[src/rtl/mu0_mem_pkg.sv]
// rtl/mu0_mem_pkg.sv - shared arbiter state encodings, port tags and default widths
package mu0_mem_pkg;

  typedef enum logic [1:0] {
    ARB_IDLE = 2'd0,
    ARB_HOST = 2'd1,
    ARB_CPU  = 2'd2,
    ARB_LOCK = 2'd3
  } arbState_t;

  localparam logic PORT_HOST = 1'b0;
  localparam logic PORT_CPU  = 1'b1;

  localparam int DEF_ADDR_W    = 16;
  localparam int DEF_DATA_W    = 16;
  localparam int DEF_MEM_WORDS = 32;

endpackage

[src/rtl/mem_arb_rdtag.sv]
// rtl/mem_arb_rdtag.sv - read-return tag pipeline and rdata/rvalid demux
// A tag registered at acceptance becomes the rvalid strobe one cycle later, aligned with mem_rdata.
module mem_arb_rdtag
  import mu0_mem_pkg::*;
#(
  parameter int DATA_W = DEF_DATA_W
) (
  input  logic              clk,
  input  logic              rst_n,
  input  logic              issueValid,
  input  logic              issuePort,
  input  logic              issueErr,
  input  logic [DATA_W-1:0] mem_rdata,
  output logic              host_rvalid,
  output logic [DATA_W-1:0] host_rdata,
  output logic              cpu_rvalid,
  output logic [DATA_W-1:0] cpu_rdata
);

  logic tagValid;
  logic tagPort;
  logic tagErr;
  logic retErr;

  always_ff @(posedge clk or negedge rst_n) begin
    if (!rst_n) begin
      tagValid    <= 1'b0;
      tagPort     <= PORT_HOST;
      tagErr      <= 1'b0;
      retErr      <= 1'b0;
      host_rvalid <= 1'b0;
      cpu_rvalid  <= 1'b0;
    end else begin
      tagValid    <= issueValid;
      tagPort     <= issuePort;
      tagErr      <= issueErr;
      retErr      <= tagErr;
      host_rvalid <= tagValid && (tagPort == PORT_HOST);
      cpu_rvalid  <= tagValid && (tagPort == PORT_CPU);
    end
  end

  // Out-of-range reads never touched the RAM, so they return zero.
  assign host_rdata = (host_rvalid && !retErr) ? mem_rdata : '0;
  assign cpu_rdata  = (cpu_rvalid && !retErr) ? mem_rdata : '0;

endmodule

[src/rtl/mem_arbiter.sv]
// rtl/mem_arbiter.sv - host/cpu arbiter for the shared single-port word RAM
// Host-priority grant with bounded cpu starvation and a host exclusive lock.
module mem_arbiter
  import mu0_mem_pkg::*;
#(
  parameter int ADDR_W       = DEF_ADDR_W,
  parameter int DATA_W       = DEF_DATA_W,
  parameter int MEM_WORDS    = DEF_MEM_WORDS,
  parameter int STARVE_LIMIT = 4
) (
  input  logic              clk,
  input  logic              rst_n,
  input  logic              host_req,
  input  logic              host_rnw,
  input  logic [ADDR_W-1:0] host_addr,
  input  logic [DATA_W-1:0] host_wdata,
  input  logic              host_lock,
  output logic              host_gnt,
  output logic              host_rvalid,
  output logic [DATA_W-1:0] host_rdata,
  input  logic              cpu_req,
  input  logic              cpu_rnw,
  input  logic [ADDR_W-1:0] cpu_addr,
  input  logic [DATA_W-1:0] cpu_wdata,
  output logic              cpu_gnt,
  output logic              cpu_rvalid,
  output logic [DATA_W-1:0] cpu_rdata,
  output logic              cpu_stall,
  output logic              locked,
  output logic              mem_en,
  output logic              mem_we,
  output logic [ADDR_W-1:0] mem_addr,
  output logic [DATA_W-1:0] mem_wdata,
  input  logic [DATA_W-1:0] mem_rdata,
  output logic              addr_err
);

  localparam logic [3:0]      STARVE_MAX = 4'(STARVE_LIMIT);
  localparam logic [ADDR_W:0] ADDR_LIMIT = (ADDR_W + 1)'(MEM_WORDS);

  arbState_t         state;
  logic [3:0]        starveCnt;
  logic              hostAcc;
  logic              cpuAcc;
  logic              anyAcc;
  logic              selRnw;
  logic              inRange;
  logic [ADDR_W-1:0] selAddr;
  logic [DATA_W-1:0] selWdata;

  always_comb begin
    host_gnt = 1'b0;
    cpu_gnt  = 1'b0;
    if (state == ARB_LOCK) begin
      host_gnt = host_req;
    end else if (host_req && !(cpu_req && starveCnt == STARVE_MAX)) begin
      host_gnt = 1'b1;
    end else if (cpu_req) begin
      cpu_gnt = 1'b1;
    end
  end

  assign hostAcc   = host_req && host_gnt;
  assign cpuAcc    = cpu_req && cpu_gnt;
  assign anyAcc    = hostAcc || cpuAcc;
  assign selRnw    = cpuAcc ? cpu_rnw : host_rnw;
  assign selAddr   = cpuAcc ? cpu_addr : host_addr;
  assign selWdata  = cpuAcc ? cpu_wdata : host_wdata;
  assign inRange   = {1'b0, selAddr} < ADDR_LIMIT;
  assign cpu_stall = cpu_req && !cpu_gnt;

  always_ff @(posedge clk or negedge rst_n) begin
    if (!rst_n) begin
      state     <= ARB_IDLE;
      starveCnt <= '0;
      locked    <= 1'b0;
      mem_en    <= 1'b0;
      mem_we    <= 1'b0;
      mem_addr  <= '0;
      mem_wdata <= '0;
      addr_err  <= 1'b0;
    end else begin
      mem_en   <= anyAcc && inRange;
      mem_we   <= anyAcc && inRange && !selRnw;
      addr_err <= anyAcc && !inRange;
      if (anyAcc && inRange) begin
        mem_addr  <= selAddr;
        mem_wdata <= selWdata;
      end
      if (!cpu_req || cpuAcc)
        starveCnt <= '0;
      else if (hostAcc && starveCnt < STARVE_MAX)
        starveCnt <= starveCnt + 4'd1;
      case (state)
        ARB_LOCK: begin
          if (!host_lock) begin
            state     <= ARB_IDLE;
            locked    <= 1'b0;
            starveCnt <= '0;
          end
        end
        default: begin
          if (host_lock) begin
            state  <= ARB_LOCK;
            locked <= 1'b1;
          end else if (hostAcc) begin
            state <= ARB_HOST;
          end else if (cpuAcc) begin
            state <= ARB_CPU;
          end else begin
            state <= ARB_IDLE;
          end
        end
      endcase
    end
  end

  mem_arb_rdtag #(.DATA_W(DATA_W)) u_rdtag (
    .clk        (clk),
    .rst_n      (rst_n),
    .issueValid (anyAcc && selRnw),
    .issuePort  (cpuAcc ? PORT_CPU : PORT_HOST),
    .issueErr   (!inRange),
    .mem_rdata  (mem_rdata),
    .host_rvalid(host_rvalid),
    .host_rdata (host_rdata),
    .cpu_rvalid (cpu_rvalid),
    .cpu_rdata  (cpu_rdata)
  );

endmodule

[config.mk]
export PLATFORM = ihp-sg13g2
export DESIGN_NAME = mem_arbiter
export DESIGN_NICKNAME = d
export VERILOG_FILES = /design/src/rtl/mu0_mem_pkg.sv /design/src/rtl/mem_arb_rdtag.sv /design/src/rtl/mem_arbiter.sv
export SDC_FILE = /design/constraint.sdc
export NUM_CORES = 1
export LEC_CHECK = 0
export ABC_AREA = 1
export BUFFER_PORTS_ARGS = -buffer_cell sg13g2_buf_2
export CAP_MARGIN = 20
export CORE_ASPECT_RATIO = 0.9
export CORE_MARGIN = 20
export CORE_UTILIZATION = 45
export CTS_BUF_LIST = sg13g2_buf_4
export CTS_CLUSTER_DIAMETER = 200
export CTS_CLUSTER_SIZE = 6
export DETAILED_ROUTE_END_ITERATION = 12
export MAX_ROUTING_LAYER = Metal4
export PLACE_DENSITY_LB_ADDON = 0.08
export SYNTH_ARGS = -nofsm -noshare
export SYNTH_HDL_FRONTEND = slang
export SYNTH_HIERARCHICAL = 1
export SYNTH_SLANG_ARGS = --single-unit
[constraint.sdc]
create_clock -name clk -period 2.9 [get_ports clk]
set_input_delay 0.435 -clock clk [delete_from_list [all_inputs] [get_ports clk]]
set_output_delay 0.435 -clock clk [all_outputs]
set_load 0.1 [all_outputs]
[ihp-sg13g2_excerpts/config.mk]
# Excerpt of ihp-sg13g2/config.mk
# The design's config.mk overrides what is set with ?=.
export DONT_USE_CELLS += \
sg13g2_lgcp_1 \
sg13g2_sighold \
sg13g2_slgcp_1 \
sg13g2_dfrbp_2
export MIN_ROUTING_LAYER    ?= Metal2
export MAX_ROUTING_LAYER    ?= Metal5
[ihp-sg13g2_excerpts/tech.lef]
# Excerpt of ihp-sg13g2/lef/sg13g2_tech.lef
LAYER Metal2
  TYPE ROUTING ;
  DIRECTION VERTICAL ;
  PITCH 0.48 ;
  WIDTH 0.20 ;
END Metal2
LAYER Metal3
  TYPE ROUTING ;
  DIRECTION HORIZONTAL ;
  PITCH 0.42 ;
  WIDTH 0.20 ;
END Metal3
LAYER Metal4
  TYPE ROUTING ;
  DIRECTION VERTICAL ;
  PITCH 0.48 ;
  WIDTH 0.20 ;
END Metal4
LAYER Metal5
  TYPE ROUTING ;
  DIRECTION HORIZONTAL ;
  PITCH 0.42 ;
  WIDTH 0.20 ;
END Metal5
# Excerpt of ihp-sg13g2/lef/sg13g2_stdcell.lef
SITE CoreSite
  CLASS CORE ;
  SIZE 0.48 BY 3.78 ;
END CoreSite
[ihp-sg13g2_excerpts/setRC.tcl]
# Excerpt of ihp-sg13g2/setRC.tcl
# Resistance in kohm and capacitance in pF, per um of wire. Final timing uses extracted values instead.
set_layer_rc -layer Metal2 -resistance 2.53519E-03 -capacitance 1.69121E-04
set_layer_rc -layer Metal3 -resistance 1.54329E-03 -capacitance 1.82832E-04
set_layer_rc -layer Metal4 -resistance 6.31424E-04 -capacitance 1.66454E-04
set_layer_rc -layer Metal5 -resistance 6.84051E-04 -capacitance 8.57431E-05
set_wire_rc -signal -resistance 2.07259E-03 -capacitance 1.73072E-04
set_wire_rc -clock -resistance 2.48603E-03 -capacitance 1.44812E-04
[ihp-sg13g2_excerpts/cells.lib]
/* Excerpt of the cell library that the flow read, with its values unchanged. Cells: for some kinds
   of gate, the type with the most total area after synthesis of run 1. Some cells of the worst
   setup path after synthesis of run 1 are included. Some of that path's arcs have their delay
   table, with only the index points near the path's slews and loads. Other cells, attributes and
   tables are omitted. */
/* ihp-sg13g2/lib/sg13g2_stdcell_typ_1p20V_25C.lib */
library (sg13g2_stdcell_typ_1p20V_25C) {
  delay_model : table_lookup;
  capacitive_load_unit (1,pf);
  leakage_power_unit : "1pW";
  time_unit : "1ns";
  voltage_unit : "1V";
  nom_temperature : 25;
  nom_voltage : 1.2;
  operating_conditions (sg13g2_stdcell_typ_1p20V_25C) {
    process : 1;
    temperature : 25;
    voltage : 1.2;
  }
  lu_table_template (TIMING_DELAY_7x7ds1) {
    variable_1 : input_net_transition;
    variable_2 : total_output_net_capacitance;
  }
  cell (sg13g2_buf_4) {
    area : 14.5152;
    cell_leakage_power : 337.354;
    pin (X) {
      direction : "output";
      function : "A";
      timing () {
        related_pin : "A";
        timing_sense : positive_unate;
        timing_type : combinational;
        cell_rise (TIMING_DELAY_7x7ds1) {
          index_1 ("0.0186, 0.0966, 0.174");
          index_2 ("0.001, 0.0936");
          values ( \
            "0.0708627, 0.146472", \
            "0.112562, 0.189354", \
            "0.142069, 0.221334" \
          );
        }
      }
    }
    pin (A) {
      direction : "input";
      capacitance : 0.00370215;
    }
  }
  cell (sg13g2_dfrbpq_1) {
    area : 48.9888;
    cell_leakage_power : 510.516;
    pin (Q) {
      direction : "output";
      function : "IQ";
    }
    pin (CLK) {
      direction : "input";
      capacitance : 0.00276968;
    }
    pin (D) {
      direction : "input";
      capacitance : 0.00141962;
    }
    pin (RESET_B) {
      direction : "input";
      capacitance : 0.00508666;
    }
    ff (IQ,IQN) {
      clear : "RESET_B'";
      clocked_on : "CLK";
      next_state : "D";
    }
  }
  cell (sg13g2_inv_2) {
    area : 7.2576;
    pin (Y) {
      direction : "output";
      function : "!(A)";
      timing () {
        related_pin : "A";
        timing_sense : negative_unate;
        timing_type : combinational;
        cell_rise (TIMING_DELAY_7x7ds1) {
          index_1 ("0.0186, 0.0966, 0.174");
          index_2 ("0.001, 0.0468");
          values ( \
            "0.0178818, 0.0843021", \
            "0.0336635, 0.126716", \
            "0.0413265, 0.160105" \
          );
        }
      }
    }
    pin (A) {
      direction : "input";
      capacitance : 0.00567488;
    }
  }
  cell (sg13g2_mux2_1) {
    area : 18.144;
    cell_leakage_power : 246.339;
    pin (X) {
      direction : "output";
      function : "(!S*A0)+(S*A1)";
    }
    pin (A0) {
      direction : "input";
      capacitance : 0.00278055;
    }
    pin (A1) {
      direction : "input";
      capacitance : 0.00288461;
    }
    pin (S) {
      direction : "input";
      capacitance : 0.00505031;
    }
  }
  cell (sg13g2_nand2_1) {
    area : 7.2576;
    cell_leakage_power : 81.2456;
    pin (Y) {
      direction : "output";
      function : "!(A*B)";
    }
    pin (A) {
      direction : "input";
      capacitance : 0.00288593;
    }
    pin (B) {
      direction : "input";
      capacitance : 0.00297812;
    }
  }
  cell (sg13g2_nand2_2) {
    area : 10.8864;
    pin (Y) {
      direction : "output";
      function : "!(A*B)";
      timing () {
        related_pin : "A";
        timing_sense : negative_unate;
        timing_type : combinational;
        cell_rise (TIMING_DELAY_7x7ds1) {
          index_1 ("0.0966, 0.174");
          index_2 ("0.001, 0.0468, 0.078");
          values ( \
            "0.0389719, 0.129352, 0.17423", \
            "0.0479238, 0.162963, 0.213153" \
          );
        }
      }
    }
    pin (A) {
      direction : "input";
      capacitance : 0.00559162;
    }
    pin (B) {
      direction : "input";
      capacitance : 0.00571313;
    }
  }
  cell (sg13g2_nand3_1) {
    area : 9.072;
    pin (Y) {
      direction : "output";
      function : "!(A*B*C)";
      timing () {
        related_pin : "A";
        timing_sense : negative_unate;
        timing_type : combinational;
        cell_rise (TIMING_DELAY_7x7ds1) {
          index_1 ("0.0186, 0.0966");
          index_2 ("0.001, 0.0234, 0.039");
          values ( \
            "0.0256186, 0.0893872, 0.132626", \
            "0.0492942, 0.132368, 0.176997" \
          );
        }
      }
    }
    pin (A) {
      direction : "input";
      capacitance : 0.00287977;
    }
    pin (B) {
      direction : "input";
      capacitance : 0.00300949;
    }
    pin (C) {
      direction : "input";
      capacitance : 0.00297917;
    }
  }
  cell (sg13g2_nor2_1) {
    area : 7.2576;
    pin (Y) {
      direction : "output";
      function : "!(A+B)";
      timing () {
        related_pin : "B";
        timing_sense : negative_unate;
        timing_type : combinational;
        cell_fall (TIMING_DELAY_7x7ds1) {
          index_1 ("0.0186, 0.0966, 0.174");
          index_2 ("0.001, 0.0234, 0.039");
          values ( \
            "0.0219387, 0.0737406, 0.108211", \
            "0.0431965, 0.119781, 0.157191", \
            "0.0545436, 0.154157, 0.198188" \
          );
        }
      }
    }
    pin (A) {
      direction : "input";
      capacitance : 0.00304068;
    }
    pin (B) {
      direction : "input";
      capacitance : 0.00291906;
    }
  }
  cell (sg13g2_nor2b_2) {
    area : 12.7008;
    cell_leakage_power : 219.031;
    pin (Y) {
      direction : "output";
      function : "!(A+!B_N)";
    }
    pin (A) {
      direction : "input";
      capacitance : 0.00567165;
    }
    pin (B_N) {
      direction : "input";
      capacitance : 0.00268047;
    }
  }
}
==> The excerpt's cells in the synthesized netlist of run 1 <==
{ "synth_cell_usage": {"columns": ["cell_type", "count", "area_um2"], "rows": [
  ["dfrbpq_1", 48, 2351.5],
  ["nand2_1", 60, 435.5],
  ["mux2_1", 21, 381.0],
  ["nor2b_2", 20, 254.0],
  ["nand3_1", 11, 99.8],
  ["buf_4", 5, 72.6],
  ["nor2_1", 10, 72.6],
  ["nand2_2", 4, 43.5],
  ["inv_2", 2, 14.5],
  ["types not in the excerpt (15)", 96, 912.6],
  ["all cells", 277, 4637.6]
]} }

==> Slew, load and delay along the worst setup path after synthesis of run 1 <==
OpenSTA, ideal clock, no wires.
{ "synth_launch": {"path_type": "input -> register", "input_arrival_ns": 0.4350} }
{ "synth_path_arcs": {"columns": ["cell_type", "arc", "edges", "in_slew_ns", "fanout", "load_pF", "arc_delay_ns"], "rows": [
  ["inv_2", "A -> Y", "fall -> rise", 0.0000, 3, 0.0118, 0.0283],
  ["nor2_1", "B -> Y", "rise -> fall", 0.0279, 1, 0.0028, 0.0290],
  ["nand3_1", "A -> Y", "fall -> rise", 0.0258, 1, 0.0057, 0.0415],
  ["nand2_2", "A -> Y", "rise -> fall", 0.0460, 10, 0.0316, 0.1072],
  ["nand2_2", "A -> Y", "fall -> rise", 0.1059, 5, 0.0165, 0.0716],
  ["buf_4", "A -> X", "rise -> rise", 0.0595, 10, 0.0381, 0.1233],
  ["inv_1", "A -> Y", "rise -> fall", 0.0555, 3, 0.1043, 0.2744],
  ["nor2_1", "B -> Y", "fall -> rise", 0.3176, 2, 0.1031, 0.7649],
  ["nand2b_1", "B -> Y", "rise -> fall", 0.8534, 4, 0.0118, 0.2455],
  ["nor3_1", "A -> Y", "fall -> rise", 0.1824, 1, 0.0014, 0.1228]
]} }
{ "synth_capture": {"t_arrival_ns": 2.2434, "t_required_ns": 2.7680, "path_slack_ns": 0.5246} }

==> out/results.tsv, run 1 <==
metric	value	unit
outcome	completed	
syn_area_per_cell	16.7	um2
Routed wire per std cell	24.8	um
worst setup margin	0.999	ns
pin count of the biggest net entering global routing	9	
routed wl Metal3	4.69	mm
ant diodes	0	
row count	24	
Starting Density	48.0	%
DRC	0	
post-synth top area share	50.7	%
Hold Crit Class	register to register	
# IOs	160	
final wirelength	11.4	mm
GR Layer Usage Metal2	20.8	%
Top Family by Delay on Critical Path	simple AND/OR/NAND/NOR gates	
post-synthesis cell type count	24	
Psw	241	uW
setup TNS	0	ns
Int Power	1.10	mW
RR Endpoint	mem_addr[14]$_DFFE_PN0P_	
cell area after synthesis	4640	um2
post-cts resize count	0	
Die W	147	um
Pins Over Slew Limit	0	
critical path buffer and inverter count	6	
I/O Buffers	159	
Worst slew margin	88.0	%
share of cells above drive strength 1	43.0	%
cts hold-fix bufs	0	
final hold vios	0	
power share of the sequential group	67.9	%
CP arrival	2.01	ns
R2R cell count	13	
VDD IR max	2120	uV
WHS Endpoint	u_rdtag/retErr$_DFF_PN0_	
Ys Warns	4	
period utilization	65.6	%
Iter 0 DRT Violations	156	
grt ovf	0	
RSZ-0062 raised after global routing	no	
Area Growth Syn to Fin	34.6	%
initial antenna violation count	0	
pre-CTS WS	0.719	ns
worst reg2reg startpoint	starveCnt[0]$_DFF_PN0_	
Via density	5.07	
clock power share	18.5	%
Sink Count	48	
hold path cells	0	
Post-CTS Repair Setup Buffers	0	
vias in the first global route	2445	
TritonCTS Buffers	9	
Die Footprint	20000	um2
placed cells	451	
DR vias	2330	
R2R setup slack	1.06	ns
final core utilization	64.6	%
CP Class	input pin to register	
DP Wirelength	9.82	mm
post-synth top area cell	dfrbpq_1	
Clock transition at path regs	0.04	ns
power share of the combinational group	13.6	%
Metal4 Usage GRT	0	%
DIE HEIGHT	136	um
Metal3 usage	10.9	%
Final ANT Viol Nets	0	
CP max stage delay	0.27	ns
max-fanout violation count	0	
max cap viols	0	
#FFs+latches synth	48	
first-pass GRT wire length	16.6	mm
slowest stage cell, crit path	nand3_1	
fin crit period	1.90	ns
Placer Congestion	0.711	
synthesized net count	364	
worst-path cell chain	buf_2 -> inv_2 -> nor2_1 -> nand3_1 -> nand2_2 -> nand2_2 -> buf_1 -> buf_1 -> o21ai_1 -> nand2_1 -> nor2_2 -> nand3_1 -> inv_2 -> buf_1 -> nor2b_1	
skew final	0.00463	ns
ranking of synthesized cells by area	dfrbpq_1 51%, nand2_1 9.4%, mux2_1 8.2%	
most used cell, CP	buf_1	
Tap Cells	0	
Post-Synthesis Cells	277	
H-tree Lvls	3	
Metal2 wire length	6.67	mm
critical path capture point type	register	
share of the yosys chip area belonging to registers	50.7	%
DR WL Metal4	66	um
Finish-stage setup viols	0	
CP max FO	8	
CTS tree	built	
busiest grt layer	Metal2	
Static Leak	255	nW
Pwr per Cell Area	215	nW/um2
CP Data Required Time	3.01	ns
GRT Util Overall	10.6	%
switching share of power	17.9	%
Critical Path Stages	15	
clock network latency to the later pin of the worst-skew pair	0.23	ns
Bufs on Longest Clock Path	2	
core area	9670	um2
worst hold slack	0.201	ns
net count reported at finish	549	
root buf cell	buf_4	
Hold Path Origin	u_rdtag/tagErr$_DFF_PN0_	
post-route insts no fill	460	
Worst Max-Slew Pin Slew	0.302	ns
FMAX	526	MHz
startpoint class of the critical path	input pin	
drt first pass iters	4	
synthesized netlist by cell type:
cell,count
o21ai_1,6
nor2_1,10
a21oi_2,1
nor2b_2,20
a21oi_1,4
nor3_1,2
inv_2,2
buf_2,5
nand4_1,21
and2_1,2
nor2_2,2
buf_1,4
nand3b_1,1
buf_4,5
nand2b_1,10
inv_1,9
mux2_1,21
nand2_2,4
nand3_1,11
buf_8,2
nand2_1,60
inv_4,1
nor2b_1,26
dfrbpq_1,48
registers in the layout, indices dropped and copies added (netlist names):
register / cells
locked: 1
u_rdtag/tagValid: 1
u_rdtag/tagPort: 1
mem_addr: 16
starveCnt: 4
u_rdtag/cpu_rvalid: 1
state: 2
u_rdtag/retErr: 1
addr_err: 1
mem_we: 1
mem_en: 1
u_rdtag/tagErr: 1
u_rdtag/host_rvalid: 1
mem_wdata: 16
kinds of logic (layout without fill, tap and decap cells):
| group | after synthesis | after routing | share of synthesized area (%) |
|---|---|---|---|
| simple gates | 169 | 169 | 33.0 |
| flops | 48 | 48 | 50.7 |
| buf+inv | 28 | 211 | 5.79 |
| mux | 21 | 21 | 8.22 |
| compound gates | 11 | 11 | 2.27 |
metal layers:
| metal | vias to the layer above | share of wire (%) |
|---|---|---|
| Metal5 | - | 0 |
| Metal4 | 0 | 0.58 |
| Metal3 | 7 | 41 |
| Metal2 | 1012 | 58 |
| Metal1 | 1311 | - |
through the flow:
| step | total power, mW | area [um2] |
|---|---|---|
| finish | 1.34 | 6240 |
| global placement | 1.10 | 6110 |
| detailed placement | 1.11 | 6110 |
| floorplan | 1.04 | 4640 |
| global route | 1.38 | 6240 |
| CTS | 1.35 | 6240 |
power by group through the flow:
stage               sequential (mW)  combinational, mW  clock, mW
floorplan                     0.955             0.0803          0
detailed placement            0.923              0.183          0
global route                  0.911              0.196      0.276
global placement              0.923              0.181          0
finish                        0.911              0.182      0.249
CTS                           0.911              0.183      0.255
layout by cell type, fill, tap and decap left out:
| cell type | instances |
|---|---|
| buf_2 | 159 |
| nand2_1 | 60 |
| dfrbpq_1 | 48 |
| buf_1 | 31 |
| nor2b_1 | 26 |
| mux2_1 | 21 |
| nand4_1 | 21 |
| nor2b_2 | 20 |
| nand3_1 | 11 |
| nor2_1 | 10 |
| nand2b_1 | 10 |
| inv_1 | 9 |
| buf_4 | 9 |
| o21ai_1 | 6 |
| nand2_2 | 4 |
| a21oi_1 | 4 |
| inv_2 | 2 |
| and2_1 | 2 |
| nor3_1 | 2 |
| nor2_2 | 2 |
| a21oi_2 | 1 |
| nand3b_1 | 1 |
| inv_4 | 1 |
worst max path at each step:
stage	slack [ns]	startpoint	end
after detailed placement	0.72	cpu_req	mem_addr[14]$_DFFE_PN0P_
after global routing	0.82	cpu_req	mem_addr[14]$_DFFE_PN0P_
after floorplan	0.52	cpu_req	starveCnt[0]$_DFF_PN0_
after global placement	0.80	cpu_req	mem_addr[14]$_DFFE_PN0P_
final	1.0	cpu_req	mem_addr[14]$_DFFE_PN0P_
after CTS	0.97	cpu_req	mem_addr[14]$_DFFE_PN0P_
final cells by class:
type,instances,area [um2]
clock buffer,9,131
fill,500,3430
inverter,12,74.4
multi-input combinational,201,2020
sequential,48,2350
timing repair buffer,190,1670
Power figures use the tool's default switching activity.
==> run 2: changes to the inputs <==
==> constraint.sdc (replaced) <==
create_clock -name clk -period 2 [get_ports clk]
set_input_delay 0.3 -clock clk [delete_from_list [all_inputs] [get_ports clk]]
set_output_delay 0.3 -clock clk [all_outputs]
set_load 0.1 [all_outputs]
==> run 2 against run 1 <==
  * Register-to-register slack worse by 0.77 ns
  * Critical endpoint is now mem_wdata[0]$_DFFE_PN0P_
  * Sequential power increased by 45%
  * Flip-flop and latch count unchanged
  * Wire length increased by 2.1%
  * Utilization grew 0.39 points
  * Via count rose by 0.69%
  * Design area grew 0.61%
  * Combinational power is 48% higher
  * Largest cell class unchanged
  * Critical path type is now register to register
  * Clock-buffer cell count unchanged
==> out/results.tsv, run 2 (synthesized netlist as in run 1, its figures left out) <==
metric	value	unit
outcome	completed	
Top Family by Delay on Critical Path	simple AND/OR/NAND/NOR gates	
CP max stage delay	0.21	ns
routed wl Metal3	5.10	mm
Area Growth Syn to Fin	35.4	%
first-pass GRT wire length	17.0	mm
GRT Util Overall	11.0	%
TritonCTS Buffers	9	
cts hold-fix bufs	0	
pin count of the biggest net entering global routing	9	
post-route insts no fill	462	
most frequent cells in the layout	161 x buf_2, 60 x nand2_1, 48 x dfrbpq_1	
DR WL Metal4	120	um
post-cts resize count	0	
DIE HEIGHT	136	um
final hold vios	0	
fin crit period	1.71	ns
Placer Congestion	0.723	
critical path buffer and inverter count	4	
Static Leak	246	nW
pre-CTS WS	0.0924	ns
Pwr per Cell Area	311	nW/um2
Finish-stage setup viols	0	
CP Class	register to register	
max-fanout violation count	0	
Clock transition at path regs	0.05	ns
grt ovf	0	
vias in the first global route	2559	
Metal2 wire length	6.45	mm
worst-path cell chain	nor2_1 -> nand3_1 -> nand2_2 -> nand2_2 -> buf_8 -> buf_2 -> o21ai_1 -> nand2_1 -> nor2_2 -> buf_1 -> buf_1 -> nand4_1 -> nand2_1	
Iter 0 DRT Violations	106	
DRC	0	
Final ANT Viol Nets	0	
net count reported at finish	551	
CP Data Required Time	2.11	ns
Tap Cells	0	
RSZ-0062 raised after global routing	no	
Regs by FF count	mem_addr (16), mem_wdata (16), starveCnt (4)	
initial antenna violation count	0	
Die W	147	um
Sink Count	48	
CP max FO	8	
share of cells above drive strength 1	43.7	%
# IOs	160	
max cap viols	0	
core area	9670	um2
FMAX	583	MHz
DR vias	2346	
root buf cell	buf_4	
VDD IR max	3750	uV
setup TNS	0	ns
Post-CTS Repair Setup Buffers	0	
critical path capture point type	register	
Pins Over Slew Limit	0	
worst setup margin	0.285	ns
I/O Buffers	159	
row count	24	
startpoint class of the critical path	register	
period utilization	85.7	%
CTS tree	built	
commonest non-fill, non-tap cell in the layout	buf_2	
skew final	0.00450	ns
clock network latency to the later pin of the worst-skew pair	0.23	ns
DP Wirelength	10.0	mm
slowest stage cell, crit path	dfrbpq_1	
final core utilization	65.0	%
placed cells	453	
CP arrival	1.82	ns
drt first pass iters	4	
Worst Max-Slew Pin Slew	0.239	ns
Die Footprint	20000	um2
Worst slew margin	90.5	%
Bufs on Longest Clock Path	2	
Starting Density	48.0	%
Via density	5.08	
ant diodes	0	
final wirelength	11.7	mm
Routed wire per std cell	25.3	um
H-tree Lvls	3	
Hold Crit Class	register to register	
run 2: cell count changes in the layout (fill, tap and decap cells not counted), sizes merged:
cell	change
buf	+2
run 2: report_power, final:
group,internal (mW),total [mW],switching [mW]
Combinational,0.122,0.269,0.148
Sequential,1.31,1.32,0.00841
Clock,0.165,0.363,0.197
run 2: routing by layer:
layer	track usage (%)	share of wire [%]
Metal3	12.1	44
Metal4	0.144	1.0
Metal5	-	0
Metal2	20.3	55
run 2: worst paths after layout:
| kind | from | end | slack [ns] | cells after the start |
|---|---|---|---|---|
| max | starveCnt[0]$_DFF_PN0_ | mem_wdata[0]$_DFFE_PN0P_ | 0.29 | 13 |
| min reg2reg | u_rdtag/tagErr$_DFF_PN0_ | u_rdtag/retErr$_DFF_PN0_ | 0.20 | 0 |
| max reg2reg | starveCnt[0]$_DFF_PN0_ | mem_wdata[0]$_DFFE_PN0P_ | 0.29 | 13 |
| max in group asynchronous | rst_n | mem_we$_DFF_PN0_ | 1.22 | 3 |
| min in group asynchronous | rst_n | mem_addr[15]$_DFFE_PN0P_ | 0.31 | 1 |
| min | u_rdtag/tagErr$_DFF_PN0_ | u_rdtag/retErr$_DFF_PN0_ | 0.20 | 0 |
run 2: through the flow:
step | total power [mW] | hold WS, ns | area [um2]
floorplan | 1.50 | 0.184 | 4640
global placement | 1.61 | 0.185 | 6150
detailed placement | 1.61 | 0.184 | 6150
CTS | 1.96 | 0.196 | 6280
global route | 2.01 | 0.200 | 6280
finish | 1.95 | 0.197 | 6280
run 2: final cells by class:
class | instances | area [um2]
Inverter | 12 | 74.4
Timing Repair Buffer | 192 | 1700
Clock buffer | 9 | 131
Multi-Input combinational cell | 201 | 2020
Sequential cell | 48 | 2350
Fill cell | 546 | 3390
